[config.mk]
export PLATFORM = ihp-sg13g2
export DESIGN_NAME = param_updown_counter
export DESIGN_NICKNAME = d
export VERILOG_FILES = /design/src/rtl/param_updown_counter.sv
export SDC_FILE = /design/constraint.sdc
export NUM_CORES = 1
export LEC_CHECK = 0
export BUFFER_PORTS_ARGS = -buffer_cell sg13g2_buf_1
export CAP_MARGIN = 20
export CORE_AREA = 30 30 93 96
export DETAILED_ROUTE_END_ITERATION = 7
export DIE_AREA = 0 0 123 126
export PLACE_DENSITY = 0.3
export SKIP_CTS_REPAIR_TIMING = 1
export SLEW_MARGIN = 40
export SYNTH_ARGS = -nofsm -noshare
export SYNTH_HDL_FRONTEND = slang
export SYNTH_SLANG_ARGS = --single-unit
[constraint.sdc]
create_clock -name CLK -period 2.5 [get_ports CLK]
set_input_delay 0.125 -clock CLK [delete_from_list [all_inputs] [get_ports CLK]]
set_output_delay 0.125 -clock CLK [all_outputs]
set_load 0.03 [all_outputs]
[src/rtl/param_updown_counter.sv]
// ---------------------------------------------------------------------------
// param_updown_counter
//
// Parametrised synchronous up/down binary counter with a programmable
// modulus, synchronous clear and parallel load, and wrap or saturate
// behaviour at the count limits. This is the general-purpose counter
// primitive for timers, dividers and address generators.
//
// Parameters:
//   WIDTH    - counter width in bits (>= 1)
//   MODULUS  - count range is 0..MODULUS-1, legal range 2..2**WIDTH
//   SATURATE - 0: wrap at the limits, 1: hold at the limits
//
// Ports:
//   CLK  in   clock, rising-edge active
//   RST  in   asynchronous active-high reset
//   EN   in   count enable
//   UP   in   direction, 1 = increment, 0 = decrement
//   CLR  in   synchronous clear to 0 (highest priority)
//   LOAD in   synchronous parallel load of D (clamped to MODULUS-1)
//   D    in   load value
//   Q    out  current count (registered)
//   TC   out  terminal count, combinational from Q, UP and EN
//   WRAP out  registered one-cycle pulse after a wrap-around edge
//   SAT  out  registered flag after an edge that was pinned at a limit
// ---------------------------------------------------------------------------
module param_updown_counter #(
  parameter int WIDTH    = 4,
  parameter int MODULUS  = 16,
  parameter bit SATURATE = 1'b0
) (
  input  logic             CLK,
  input  logic             RST,
  input  logic             EN,
  input  logic             UP,
  input  logic             CLR,
  input  logic             LOAD,
  input  logic [WIDTH-1:0] D,
  output logic [WIDTH-1:0] Q,
  output logic             TC,
  output logic             WRAP,
  output logic             SAT
);

  // Largest legal count. When MODULUS equals 2**WIDTH this is all ones,
  // so the wrap path reduces to natural binary rollover.
  localparam logic [WIDTH-1:0] MAX_Q  = WIDTH'(MODULUS - 1);
  localparam logic [WIDTH-1:0] ZERO_Q = {WIDTH{1'b0}};
  localparam logic [WIDTH-1:0] ONE_Q  = {{(WIDTH-1){1'b0}}, 1'b1};

  logic [WIDTH-1:0] q_r;
  logic             wrap_r;
  logic             sat_r;

  logic [WIDTH-1:0] q_next_s;
  logic             wrap_next_s;
  logic             sat_next_s;
  logic             at_max_s;
  logic             at_min_s;

  assign at_max_s = (q_r == MAX_Q);
  assign at_min_s = (q_r == ZERO_Q);

  // Terminal count is combinational so it can directly enable a next stage.
  assign TC = EN & ((UP & at_max_s) | (~UP & at_min_s));

  assign Q    = q_r;
  assign WRAP = wrap_r;
  assign SAT  = sat_r;

  // Next-state selection: CLR > LOAD > count > hold; flags default low.
  always_comb begin
    q_next_s    = q_r;
    wrap_next_s = 1'b0;
    sat_next_s  = 1'b0;
    if (CLR) begin
      q_next_s = ZERO_Q;
    end else if (LOAD) begin
      // D is only examined here, so an undriven D cannot leak into Q.
      if (D > MAX_Q) begin
        q_next_s = MAX_Q;
      end else begin
        q_next_s = D;
      end
    end else if (EN) begin
      if (UP) begin
        if (!at_max_s) begin
          q_next_s = q_r + ONE_Q;
        end else if (SATURATE) begin
          sat_next_s = 1'b1;
        end else begin
          q_next_s    = ZERO_Q;
          wrap_next_s = 1'b1;
        end
      end else begin
        if (!at_min_s) begin
          q_next_s = q_r - ONE_Q;
        end else if (SATURATE) begin
          sat_next_s = 1'b1;
        end else begin
          q_next_s    = MAX_Q;
          wrap_next_s = 1'b1;
        end
      end
    end else begin
      q_next_s = q_r;
    end
  end

  // Count and flag registers with asynchronous reset.
  always_ff @(posedge CLK or posedge RST) begin
    if (RST) begin
      q_r    <= ZERO_Q;
      wrap_r <= 1'b0;
      sat_r  <= 1'b0;
    end else begin
      q_r    <= q_next_s;
      wrap_r <= wrap_next_s;
      sat_r  <= sat_next_s;
    end
  end

endmodule

Word-level counts from Yosys, hierarchy flattened

Cells that the tools add are included.

Input bits: 10
Bits in registers: 5
Word-level logic and storage cells: 24
Output and inout port bits: 7

Add/sub/neg operators: 2
Muxes and demuxes: 12
Reduce and logical (&&, ||, !) cells: 2
Bitwise logic cells: 5
Eq/ne operators: 1

Operators with widths:

| operator                                                           | count |
|---|---|
| 4-bit two-way mux                                                  | 6 |
| 1-bit two-way mux                                                  | 6 |
| 4-bit by 1-bit adder with 4-bit output, second input constant      | 1 |
| 4-bit == test, second input constant                               | 1 |
| 4-bit zero test                                                    | 1 |
| 4-bit by 1-bit subtractor with 4-bit output, second input constant | 1 |
| 1-bit bitwise AND                                                  | 3 |
| 3-bit nonzero test                                                 | 1 |
| 1-bit NOT                                                          | 1 |
| 1-bit OR                                                           | 1 |

Depth between registers and ports, before layout

Gate-level depths: netlist of run 1.

Depth in word-level cells: 6
Gate-level depth with buffers: 4
Depth with buffers taken out: 4

Worst setup path after synthesis of run 1

Ideal clock, no wire load.

Path kind: register to register
From: reg q_r[0] (netlist: Q[0])
To: reg wrap_r (netlist: WRAP)
Path slack: 1.494 ns
Buffers on the path: 0
Setup time: 0.118 ns
Cell stages (with the launch flop): 5
Arrival time: 0.888 ns
Data required time: 2.382 ns
Period minus slack after synthesis: 1.006 ns
Path through: dfrbpq_1 -> and4_1 -> mux2_1 -> and2_2 -> and3_1

Word-level cells in the longest chain between the ends: 6
Elaborated cells on any way between the ends: 8
Classes of those cells: 1 x eq/ne; 6 x mux; 1 x reduce/logical

RTL lines:

| item                                                    | RTL line | text |
|---|---|---|
| start, declared                                         | 51       | `logic [WIDTH-1:0] q_r;` |
| start signal, assigned                                  | 117      | `q_r <= q_next_s;` |
| 4-bit == test / 4-bit zero test (equally long branches) | 61, 62   |  |
| 1-bit two-way mux, on equally long branches             | 87, 96   |  |
| 1-bit two-way mux *                                     | 86       | `if (UP) begin` |
| 1-bit two-way mux *                                     | 85       | `end else if (EN) begin` |
| 1-bit two-way mux *                                     | 78       | `end else if (LOAD) begin` |
| 1-bit two-way mux *                                     | 76       | `if (CLR) begin` |
| named net wrap_next_s                                   | 56       | `logic wrap_next_s;` |
| end signal, assigned                                    | 118      | `wrap_r <= wrap_next_s;` |
| end, declared                                           | 52       | `logic wrap_r;` |

Mark *: on every way through the listed nets, which the timed path passes. The rest lies on a longest branch.
A chain may end at the register's enable or synchronous reset.

Worst setup path in the final report of run 1

From: reg q_r[0] (netlist: Q[0])
To: out TC

Word-level cells in the longest chain between the ends: 4
Elaborated cells on any way between the ends: 6
Classes of those cells: 1 x eq/ne; 4 x bitwise; 1 x reduce/logical

RTL lines:

| item                                                    | RTL line | text |
|---|---|---|
| 4-bit == test / 4-bit zero test (equally long branches) | 61, 62   |  |
| 1-bit bitwise AND                                       | 65       | `assign TC = EN & ((UP & at_max_s) \| (~UP & at_min_s));` |
| 1-bit OR *                                              | 65       |  |
| 1-bit bitwise AND *                                     | 65       |  |
| end, declared                                           | 40       | `output logic TC,` |

Every way passes the cells marked *; elsewhere a longest branch is shown, timed or not.

==> results of run 1 <==
==> registers in the layout, summed over array words and instances (netlist names) <==
| name | count |
|---|---|
| Q | 4 |
| WRAP | 1 |
==> report_power, final <==
part	switching, mW	internal, mW
registers	0.00421	0.114
logic	0.0188	0.0123
clock network	0.0193	0.0247
total	0.0423	0.151
==> layout by cell type (no fill, tap or decap) <==
| cell type | netlist | final |
|---|---|---|
| a21oi_1 | 4 | 4 |
| and2_2 | 1 | 1 |
| and3_1 | 3 | 3 |
| and4_1 | 1 | 1 |
| buf_1 | 1 | 15 |
| buf_2 | 0 | 3 |
| dfrbpq_1 | 5 | 5 |
| inv_1 | 4 | 5 |
| mux2_1 | 1 | 1 |
| nand2_1 | 2 | 2 |
| nor2_1 | 1 | 1 |
| nor3_1 | 3 | 3 |
| nor4_2 | 1 | 1 |
| o21ai_1 | 4 | 4 |
| tielo | 1 | 1 |
| xnor2_1 | 1 | 1 |
| xor2_1 | 3 | 3 |
==> cell families (layout without fill, tap and decap cells) <==
| family | count (synthesis) | after routing | share of synthesized area |
|---|---|---|---|
| simple gates | 12 | 12 | 0.238 |
| compound gates | 8 | 8 | 0.129 |
| flops | 5 | 5 | 0.434 |
| buf+inv | 5 | 23 | 0.0514 |
| xor+xnor | 4 | 4 | 0.103 |
| other cells | 1 | 1 | 0.0129 |
| mux | 1 | 1 | 0.0322 |
==> Yosys cell counts <==
master,instances
buf_1,1
o21ai_1,4
and3_1,3
tielo,1
dfrbpq_1,5
a21oi_1,4
inv_1,4
nor4_2,1
nor2_1,1
and2_2,1
and4_1,1
mux2_1,1
xnor2_1,1
nor3_1,3
xor2_1,3
nand2_1,2
==> path summary, 6_finish.rpt <==
path                               endpoint  slack (ns)  cells after the start
max                                      TC        1.41                      4
min                        Q[0]$_DFFE_PP0P_        0.13                      2
max reg2reg                  WRAP$_DFF_PP0_        1.59                      4
min reg2reg                Q[3]$_DFFE_PP0P_        0.39                      2
max in group asynchronous  Q[0]$_DFFE_PP0P_        2.20                      2
min in group asynchronous    WRAP$_DFF_PP0_        0.27                      2
==> final cells by class <==
type,instances,share of cell area
Clock buffer,3,0.0390
Clock inverter,1,0.00779
Inverter,4,0.0312
Multi-Input combinational cell,25,0.405
Sequential cell,5,0.351
Tie cell,1,0.0104
Timing Repair Buffer,15,0.156
==> through the flow <==
step | area [um^2] | setup slack [ns] | total power [mW]
after detailed placement | 666 | 1.56 | 0.152
after global placement | 666 | 1.56 | 0.152
after global routing | 699 | 1.36 | 0.203
final | 699 | 1.41 | 0.194
after floorplan | 564 | 1.49 | 0.140
after CTS | 699 | 1.39 | 0.195
==> metal layers <==
layer | GRT usage | wire, um | up-vias
Metal1 | - | - | 160
Metal2 | 0.0338 | 736 | 118
Metal3 | 0.0221 | 707 | 0
Metal4 | 0 | 0 | 0
Metal5 | 0 | 0 | -
==> out/qor.yml, run 1 <==
outcome:
  status: "finished clean"
worst_hold_path:
  min_from: "CLR"
  hold_path.class: "in2reg"
power_and_ir_drop:
  p_leak_nw: 205
  powerDensity_nw_per_um2: 277
  peakVddDrop_mv: 0.820
cts:
  cts_tree: "built"
  clock_latency_ns: 0.14
  cts.clk_slew.worst_paths_ns: 0.03
  numCtsBuffers: 3
  clock_sinks: 5
  cts_buffer_depth: 2
  cts-htree-levels: 1
  clockRootBuffer: "buf_2"
setup_path:
  required_ns: 2.38
  cp_max_fo: 7
  crit_slowest_cell: "dfrbpq_1"
  setup.worst_path.start: "Q[0]$_DFFE_PP0P_"
  worstSetupEndpointType: "output port"
  critPathBufInv: 1
  start_kind: "flip-flop"
  slowest_delay_ns: 0.26
  cp_cell_sequence: "and4_1, mux2_1, and2_2, buf_1"
  path_delay_family: "simple AND/OR/NAND/NOR gates"
  crit_arrival_ns: 0.96
  crit_type: "reg2out"
  r2r_start: "Q[0]$_DFFE_PP0P_"
drt:
  drt_wl_total_mm: 1.44
  drc: 0
  vias: 278
  viasPerCell: 5.15
  first_pass_iters: 3
  drtIter0Drc: 6
  antenna_left: 0
  wl_per_cell_um: 26.7
sta:
  rsz0062_at_grt: "no"
  fin_setup_tns_ns: 0
  fanout_violations: 0
  worstMarginPinSlew_ns: 0.145
  timing.final.crit_share: 0.435
  hold_viol_final: 0
  finalMaxSlewViolations: 0
  fin_hold_ws_ns: 0.128
  finalSetupViolations: 0
  finalClockSkew_ns: 0.00266
  fmax_mhz: 920
  min_period_ns: 1.09
  relSlewSlack: 0.942
global_route:
  grt_max_degree: 8
  overflow: 0
  grt_first_pass_wirelength_mm: 2.12
  antenna_found_initial: 0
  grt_use_total: 0.0136
  grt_pass1_vias: 322
floorplan:
  core-area_um2: 4010
  boundaryPins: 17
  die-height_um: 126
  n_tap_cell: 0
  die-area_um2: 15500
  rows: 17
  die_width_um: 123
  start_util: 0.141
finish:
  drive_above_1_share: 0.0926
  num-fill-cells: 306
  diodes: 0
  synthToLayoutAreaGrowth_pct: 23.8
  final_util: 0.174
  fin_nets: 65
  multi_input_area_um2: 283
  register_area_um2: 245
  final_cells: 54
synth:
  synth_top_area_frac: 0.434
  synth_area_um2: 564
  synth_area_leaders: "dfrbpq_1, xor2_1, and3_1, a21oi_1, o21ai_1"
  ys_seq_elements: 5
  yosys_warnings: 1
  synth.avg_cell_area_um2: 15.7
  synthDistinctLibCells: 16
  syn_nets: 46
  postSynthCellCount: 36
  synth_area_leader_cell: "dfrbpq_1"
  synth_seq_area_share: 0.434
placed_design:
  dp_cells: 50
  port_buffers: 15
  dp_hpwl_mm: 1.30
  gp_congestion: 0.492
run:
  cap_violations: 0
(Power assumes the default switching activity.)
==> inputs of run 2 (changes only) <==
==> constraint.sdc (replaced) <==
create_clock -name CLK -period 1.1 [get_ports CLK]
set_input_delay 0.055 -clock CLK [delete_from_list [all_inputs] [get_ports CLK]]
set_output_delay 0.055 -clock CLK [all_outputs]
set_load 0.03 [all_outputs]
==> run 2 against run 1 <==
  * Sequential power rose by 130%
  * Global-route usage barely moved
  * Sequential share of layout area did not move
  * Combinational power rose by 130%
  * Worst setup slack got worse by 1.3 ns
  * Clock power rose by 130%
  * Clock-buffer cell count did not move
  * Non-clock buffer count did not move
  * Cell count did not move
  * Largest cell class unchanged
  * Largest power group unchanged
==> out/qor.yml, run 2 (synthesis gave the netlist of run 1 again) <==
outcome:
  status: "finished clean"
sta:
  hold_viol_final: 0
  fanout_violations: 0
  setup_ws_ns: 0.0708
  finalSetupViolations: 0
  fin_setup_tns_ns: 0
  finalClockSkew_ns: 0.00280
  fmax_mhz: 972
  timing.final.crit_share: 0.936
  worstMarginPinSlew_ns: 0.156
  rsz0062_at_grt: "no"
  min_period_ns: 1.03
  finalMaxSlewViolations: 0
  relSlewSlack: 0.938
placed_design:
  gp_congestion: 0.493
  port_buffers: 15
  dp_hpwl_mm: 1.38
  pre_cts_slack_ns: 0.196
  placed_area_um2: 666
setup_path:
  required_ns: 1.04
  r2r-end: "WRAP$_DFF_PP0_"
  start_kind: "flip-flop"
  slowest_delay_ns: 0.27
  crit_arrival_ns: 0.97
  r2r_cells: 4
  crit_type: "reg2out"
  setup.worst_path.start: "Q[0]$_DFFE_PP0P_"
  crit_slowest_cell: "dfrbpq_1"
  ff2ff_setup_slack_ns: 0.19
  cp_max_fo: 7
  crit_path_end: "TC"
  critPathBufInv: 1
  path_delay_family: "simple AND/OR/NAND/NOR gates"
  cp_cell_sequence: "and4_1, mux2_1, and2_2, buf_1"
  r2r_start: "Q[0]$_DFFE_PP0P_"
  worstSetupEndpointType: "output port"
  path_depth: 4
global_route:
  grt_pass1_vias: 314
  overflow: 0
  antenna_found_initial: 0
  grt_first_pass_wirelength_mm: 2.10
  grt_max_degree: 8
  grt_use_total: 0.0135
finish:
  fin_nets: 65
  mostFrequentLayoutCell: "buf_1"
  drive_above_1_share: 0.0926
  stdcell_area_um2: 699
  register_area_um2: 245
  multi_input_area_um2: 283
  final_util: 0.174
  largest_reg_flops: 4
  diodes: 0
  synthToLayoutAreaGrowth_pct: 23.8
  final_cell_mix: "buf_1, dfrbpq_1, inv_1, a21oi_1, o21ai_1"
  num-fill-cells: 315
drt:
  first_pass_iters: 3
  wl_per_cell_um: 28.6
  wl_metal3_um: 782
  drt_wl_total_mm: 1.54
  viasPerCell: 5.33
  drc: 0
  dr_wl_metal4_um: 0
  metal2_length_um: 761
  vias: 288
  drtIter0Drc: 9
  antenna_left: 0
cts:
  numCtsBuffers: 3
  cts_buffer_depth: 2
  cts-htree-levels: 1
  clock_sinks: 5
  cts_tree: "built"
  cts.clk_slew.worst_paths_ns: 0.03
  clockRootBuffer: "buf_2"
  clock_latency_ns: 0.14
floorplan:
  core-area_um2: 4010
  die-area_um2: 15500
  die-height_um: 126
  start_util: 0.141
  boundaryPins: 17
  n_tap_cell: 0
  die_width_um: 123
  rows: 17
power_and_ir_drop:
  powerDensity_nw_per_um2: 635
  peakVddDrop_mv: 1.30
  p_leak_nw: 204
worst_hold_path:
  hold_path.class: "in2reg"
run:
  cap_violations: 0
## run 2: metrics by stage
step | std cells | power, mW | hold WS (ns)
floorplan | 36 | 0.318 | 0.108
global placement | 50 | 0.347 | 0.220
detailed placement | 50 | 0.345 | 0.218
CTS | 54 | 0.447 | 0.0679
global route | 54 | 0.462 | 0.0730
finish | 54 | 0.443 | 0.0597
## run 2: layout make-up
| cell class | count | area share |
|---|---|---|
| clock buffer | 3 | 0.0390 |
| clock inverter | 1 | 0.00779 |
| inverter | 4 | 0.0312 |
| timing repair buffer | 15 | 0.156 |
| multi-input combinational | 25 | 0.405 |
| sequential | 5 | 0.351 |
| tie | 1 | 0.0104 |
## run 2: worst min path at each step
stage / start / to / cells past startpoint
global placement: CLR / Q[0]$_DFFE_PP0P_ / 2
finish: CLR / Q[0]$_DFFE_PP0P_ / 2
detailed placement: CLR / Q[0]$_DFFE_PP0P_ / 2
global route: CLR / Q[0]$_DFFE_PP0P_ / 2
CTS: CLR / Q[0]$_DFFE_PP0P_ / 2
floorplan: CLR / Q[0]$_DFFE_PP0P_ / 1
## run 2: metal layers
metal	global-route usage	share of wire
Metal2	0.0320	0.49
Metal5	0	0
Metal4	0	0
Metal3	0.0232	0.51
## run 2: report_power, final
| part | internal (mW) | total, mW | switching, mW |
|---|---|---|---|
| clock | 0.0562 | 0.102 | 0.0460 |
| sequential | 0.260 | 0.270 | 0.0100 |
| combinational | 0.0279 | 0.0715 | 0.0436 |
## run 2: worst register-to-register path: cells and delay by family, from the launching register on
kind	cells	stage delay [ns]
mux	1	0.10
simple gates	3	0.43
flops	1	0.27
==> inputs of run 3 (changes only) <==
--- a/config.mk
+++ b/config.mk
@@ -5,12 +5,14 @@
 export SDC_FILE = /design/constraint.sdc
 export NUM_CORES = 1
 export LEC_CHECK = 0
+export ABC_AREA = 1
 export BUFFER_PORTS_ARGS = -buffer_cell sg13g2_buf_1
 export CAP_MARGIN = 20
-export CORE_AREA = 30 30 93 96
+export CORE_AREA = 18 18 81 84
 export DETAILED_ROUTE_END_ITERATION = 7
-export DIE_AREA = 0 0 123 126
-export PLACE_DENSITY = 0.3
+export DIE_AREA = 0 0 99 102
+export GPL_TIMING_DRIVEN = 0
+export PLACE_DENSITY = 0.33
 export SKIP_CTS_REPAIR_TIMING = 1
 export SLEW_MARGIN = 40
 export SYNTH_ARGS = -nofsm -noshare
==> run 3 against run 2 <==
  * Sequential power is 3% higher
  * Design area is 18% higher
  * Synthesized area is 19% higher
  * First-iteration DRC count grew to 2.6 times the previous value
  * Maximum frequency is 6.7% higher
  * Combinational power is 31% higher
  * Worst setup slack better by 0.064 ns
  * Critical path depth is 2 higher
  * Die area is 35% lower
  * Total power is 7.0% higher
  * Utilization is 3.2 points higher
  * Largest cell class unchanged
  * Highest routed layer unchanged
==> out/qor.yml, run 3 <==
setup_path:
  r2r_cells: 6
  path_delay_family: "simple AND/OR/NAND/NOR gates"
  slowest_delay_ns: 0.22
  crit_slowest_cell: "dfrbpq_2"
  crit_arrival_ns: 0.91
  cp_cell_sequence: "nor2_2, nand2_2, o21ai_1, nand3b_1, inv_1, buf_2"
  ff2ff_setup_slack_ns: 0.21
  crit_type: "reg2out"
  worstSetupEndpointType: "output port"
  r2r_start: "Q[0]$_DFFE_PP0P_"
  start_kind: "flip-flop"
  r2r-end: "WRAP$_DFF_PP0_"
  critPathBufInv: 2
  cp_max_fo: 6
  required_ns: 1.04
synth:
  yosys_warnings: 1
  synth.avg_cell_area_um2: 12.5
  yosysMostFrequentCell: "nand2_1"
  syn_nets: 64
  synth_top_flop_cell: "dfrbpq_1"
  synthDistinctLibCells: 16
  ys_seq_elements: 5
  synth_seq_area_share: 0.364
  synth_area_leader_cell: "dfrbpq_1"
  postSynthCellCount: 54
  synth_common_cells: "nand2_1, nand3_1, inv_1"
  synth_area_leaders: "dfrbpq_1, nand3_1, nand2_1, inv_1, nand2_2"
  synth_area_um2: 673
  synth_top_area_frac: 0.364
drt:
  vias: 363
  drtIter0Drc: 23
  viasPerCell: 4.91
  first_pass_iters: 3
  dr_wl_metal4_um: 0
  wl_metal3_um: 807
  wl_per_cell_um: 20.1
  antenna_left: 0
  metal2_length_um: 683
  drc: 0
  drt_wl_total_mm: 1.49
  routed.top_layer: "Metal3"
finish:
  stdcell_area_um2: 827
  diodes: 0
  final_util: 0.206
  largest_reg_flops: 4
  drive_above_1_share: 0.176
  final_cells: 74
  synthToLayoutAreaGrowth_pct: 22.9
  final_cell_mix: "buf_1, nand2_1, nand3_1, inv_1, buf_2"
  fin_nets: 85
  mostFrequentLayoutCell: "buf_1"
cts:
  clock_latency_ns: 0.14
  numCtsBuffers: 3
  cts-htree-levels: 1
  cts_tree: "built"
  clock_sinks: 5
  clockRootBuffer: "buf_2"
  cts.clk_slew.worst_paths_ns: 0.04
  cts_buffer_depth: 2
sta:
  hold_viol_final: 0
  fanout_violations: 0
  fmax_mhz: 1040
  rsz0062_at_grt: "no"
  finalClockSkew_ns: 0.00312
  fin_hold_ws_ns: 0.105
  relSlewSlack: 0.930
  min_period_ns: 0.965
  finalMaxSlewViolations: 0
  worstMarginPinSlew_ns: 0.175
  fin_setup_tns_ns: 0
  finalSetupViolations: 0
  timing.final.crit_share: 0.877
run:
  cap_violations: 0
floorplan:
  n_tap_cell: 0
  rows: 17
  die-area_um2: 10100
  die_width_um: 99
  boundaryPins: 17
  die-height_um: 102
  start_util: 0.168
  core-area_um2: 4010
global_route:
  grt_pass1_vias: 404
  overflow: 0
  grt_first_pass_wirelength_mm: 2.44
  grt_use_total: 0.0237
  grt_max_degree: 8
  antenna_found_initial: 0
worst_hold_path:
  min_from: "CLR"
  min_path_cells: 2
  hold_path.class: "in2reg"
  hold_path_end: "WRAP$_DFF_PP0_"
placed_design:
  placed_area_um2: 782
  port_buffers: 15
  gp_congestion: 0.509
  dp_cells: 69
  dp_hpwl_mm: 1.29
power_and_ir_drop:
  powerDensity_nw_per_um2: 574
  peakVddDrop_mv: 2.49
  p_leak_nw: 197
outcome:
  status: "finished clean"
-- run 3: through the flow --
| stage | setup WS (ns) | power (mW) |
|---|---|---|
| after floorplan | 0.218 | 0.341 |
| after global placement | 0.176 | 0.375 |
| after detailed placement | 0.176 | 0.374 |
| after CTS | 0.00730 | 0.478 |
| after global routing | 0.0285 | 0.503 |
| final | 0.135 | 0.475 |
-- run 3: per-layer routing --
layer | GRT usage | vias up
Metal1 | - | 215
Metal2 | 0.0461 | 148
Metal3 | 0.0479 | 0
Metal4 | 0 | 0
Metal5 | 0 | -
-- run 3: how the worst max path moves through the flow --
stage / startpoint / end / slack (ns) / depth (start not counted)
after floorplan: Q[0]$_DFFE_PP0P_ / TC / 0.22 / 6
after global placement: Q[0]$_DFFE_PP0P_ / TC / 0.18 / 7
after detailed placement: Q[0]$_DFFE_PP0P_ / TC / 0.18 / 7
after CTS: Q[0]$_DFFE_PP0P_ / TC / 0.007 / 7
after global routing: Q[0]$_DFFE_PP0P_ / TC / 0.03 / 7
final: Q[0]$_DFFE_PP0P_ / TC / 0.14 / 6
-- run 3: cells by family (layout without fill, tap and decap cells) --
family / after synthesis / count (layout) / synth area share
compound gates: 4 / 4 / 0.0593
buf+inv: 7 / 27 / 0.0593
flops: 5 / 5 / 0.364
other cells: 1 / 1 / 0.0108
simple gates: 37 / 37 / 0.507
-- run 3: cell type report --
class	count	area, um^2
Sequential cell	5	249
Multi-Input combinational cell	41	381
Timing Repair Buffer	16	118
Buffer	1	7.26
Tie cell	1	7.26
Clock inverter	1	5.44
Fill cell	306	3180
Inverter	6	32.7
Clock buffer	3	27.2
-- run 3: power breakdown --
part / switching [mW] / internal [mW]
sequential: 0.0137 / 0.265
combinational: 0.0577 / 0.0359
clock: 0.0459 / 0.0562
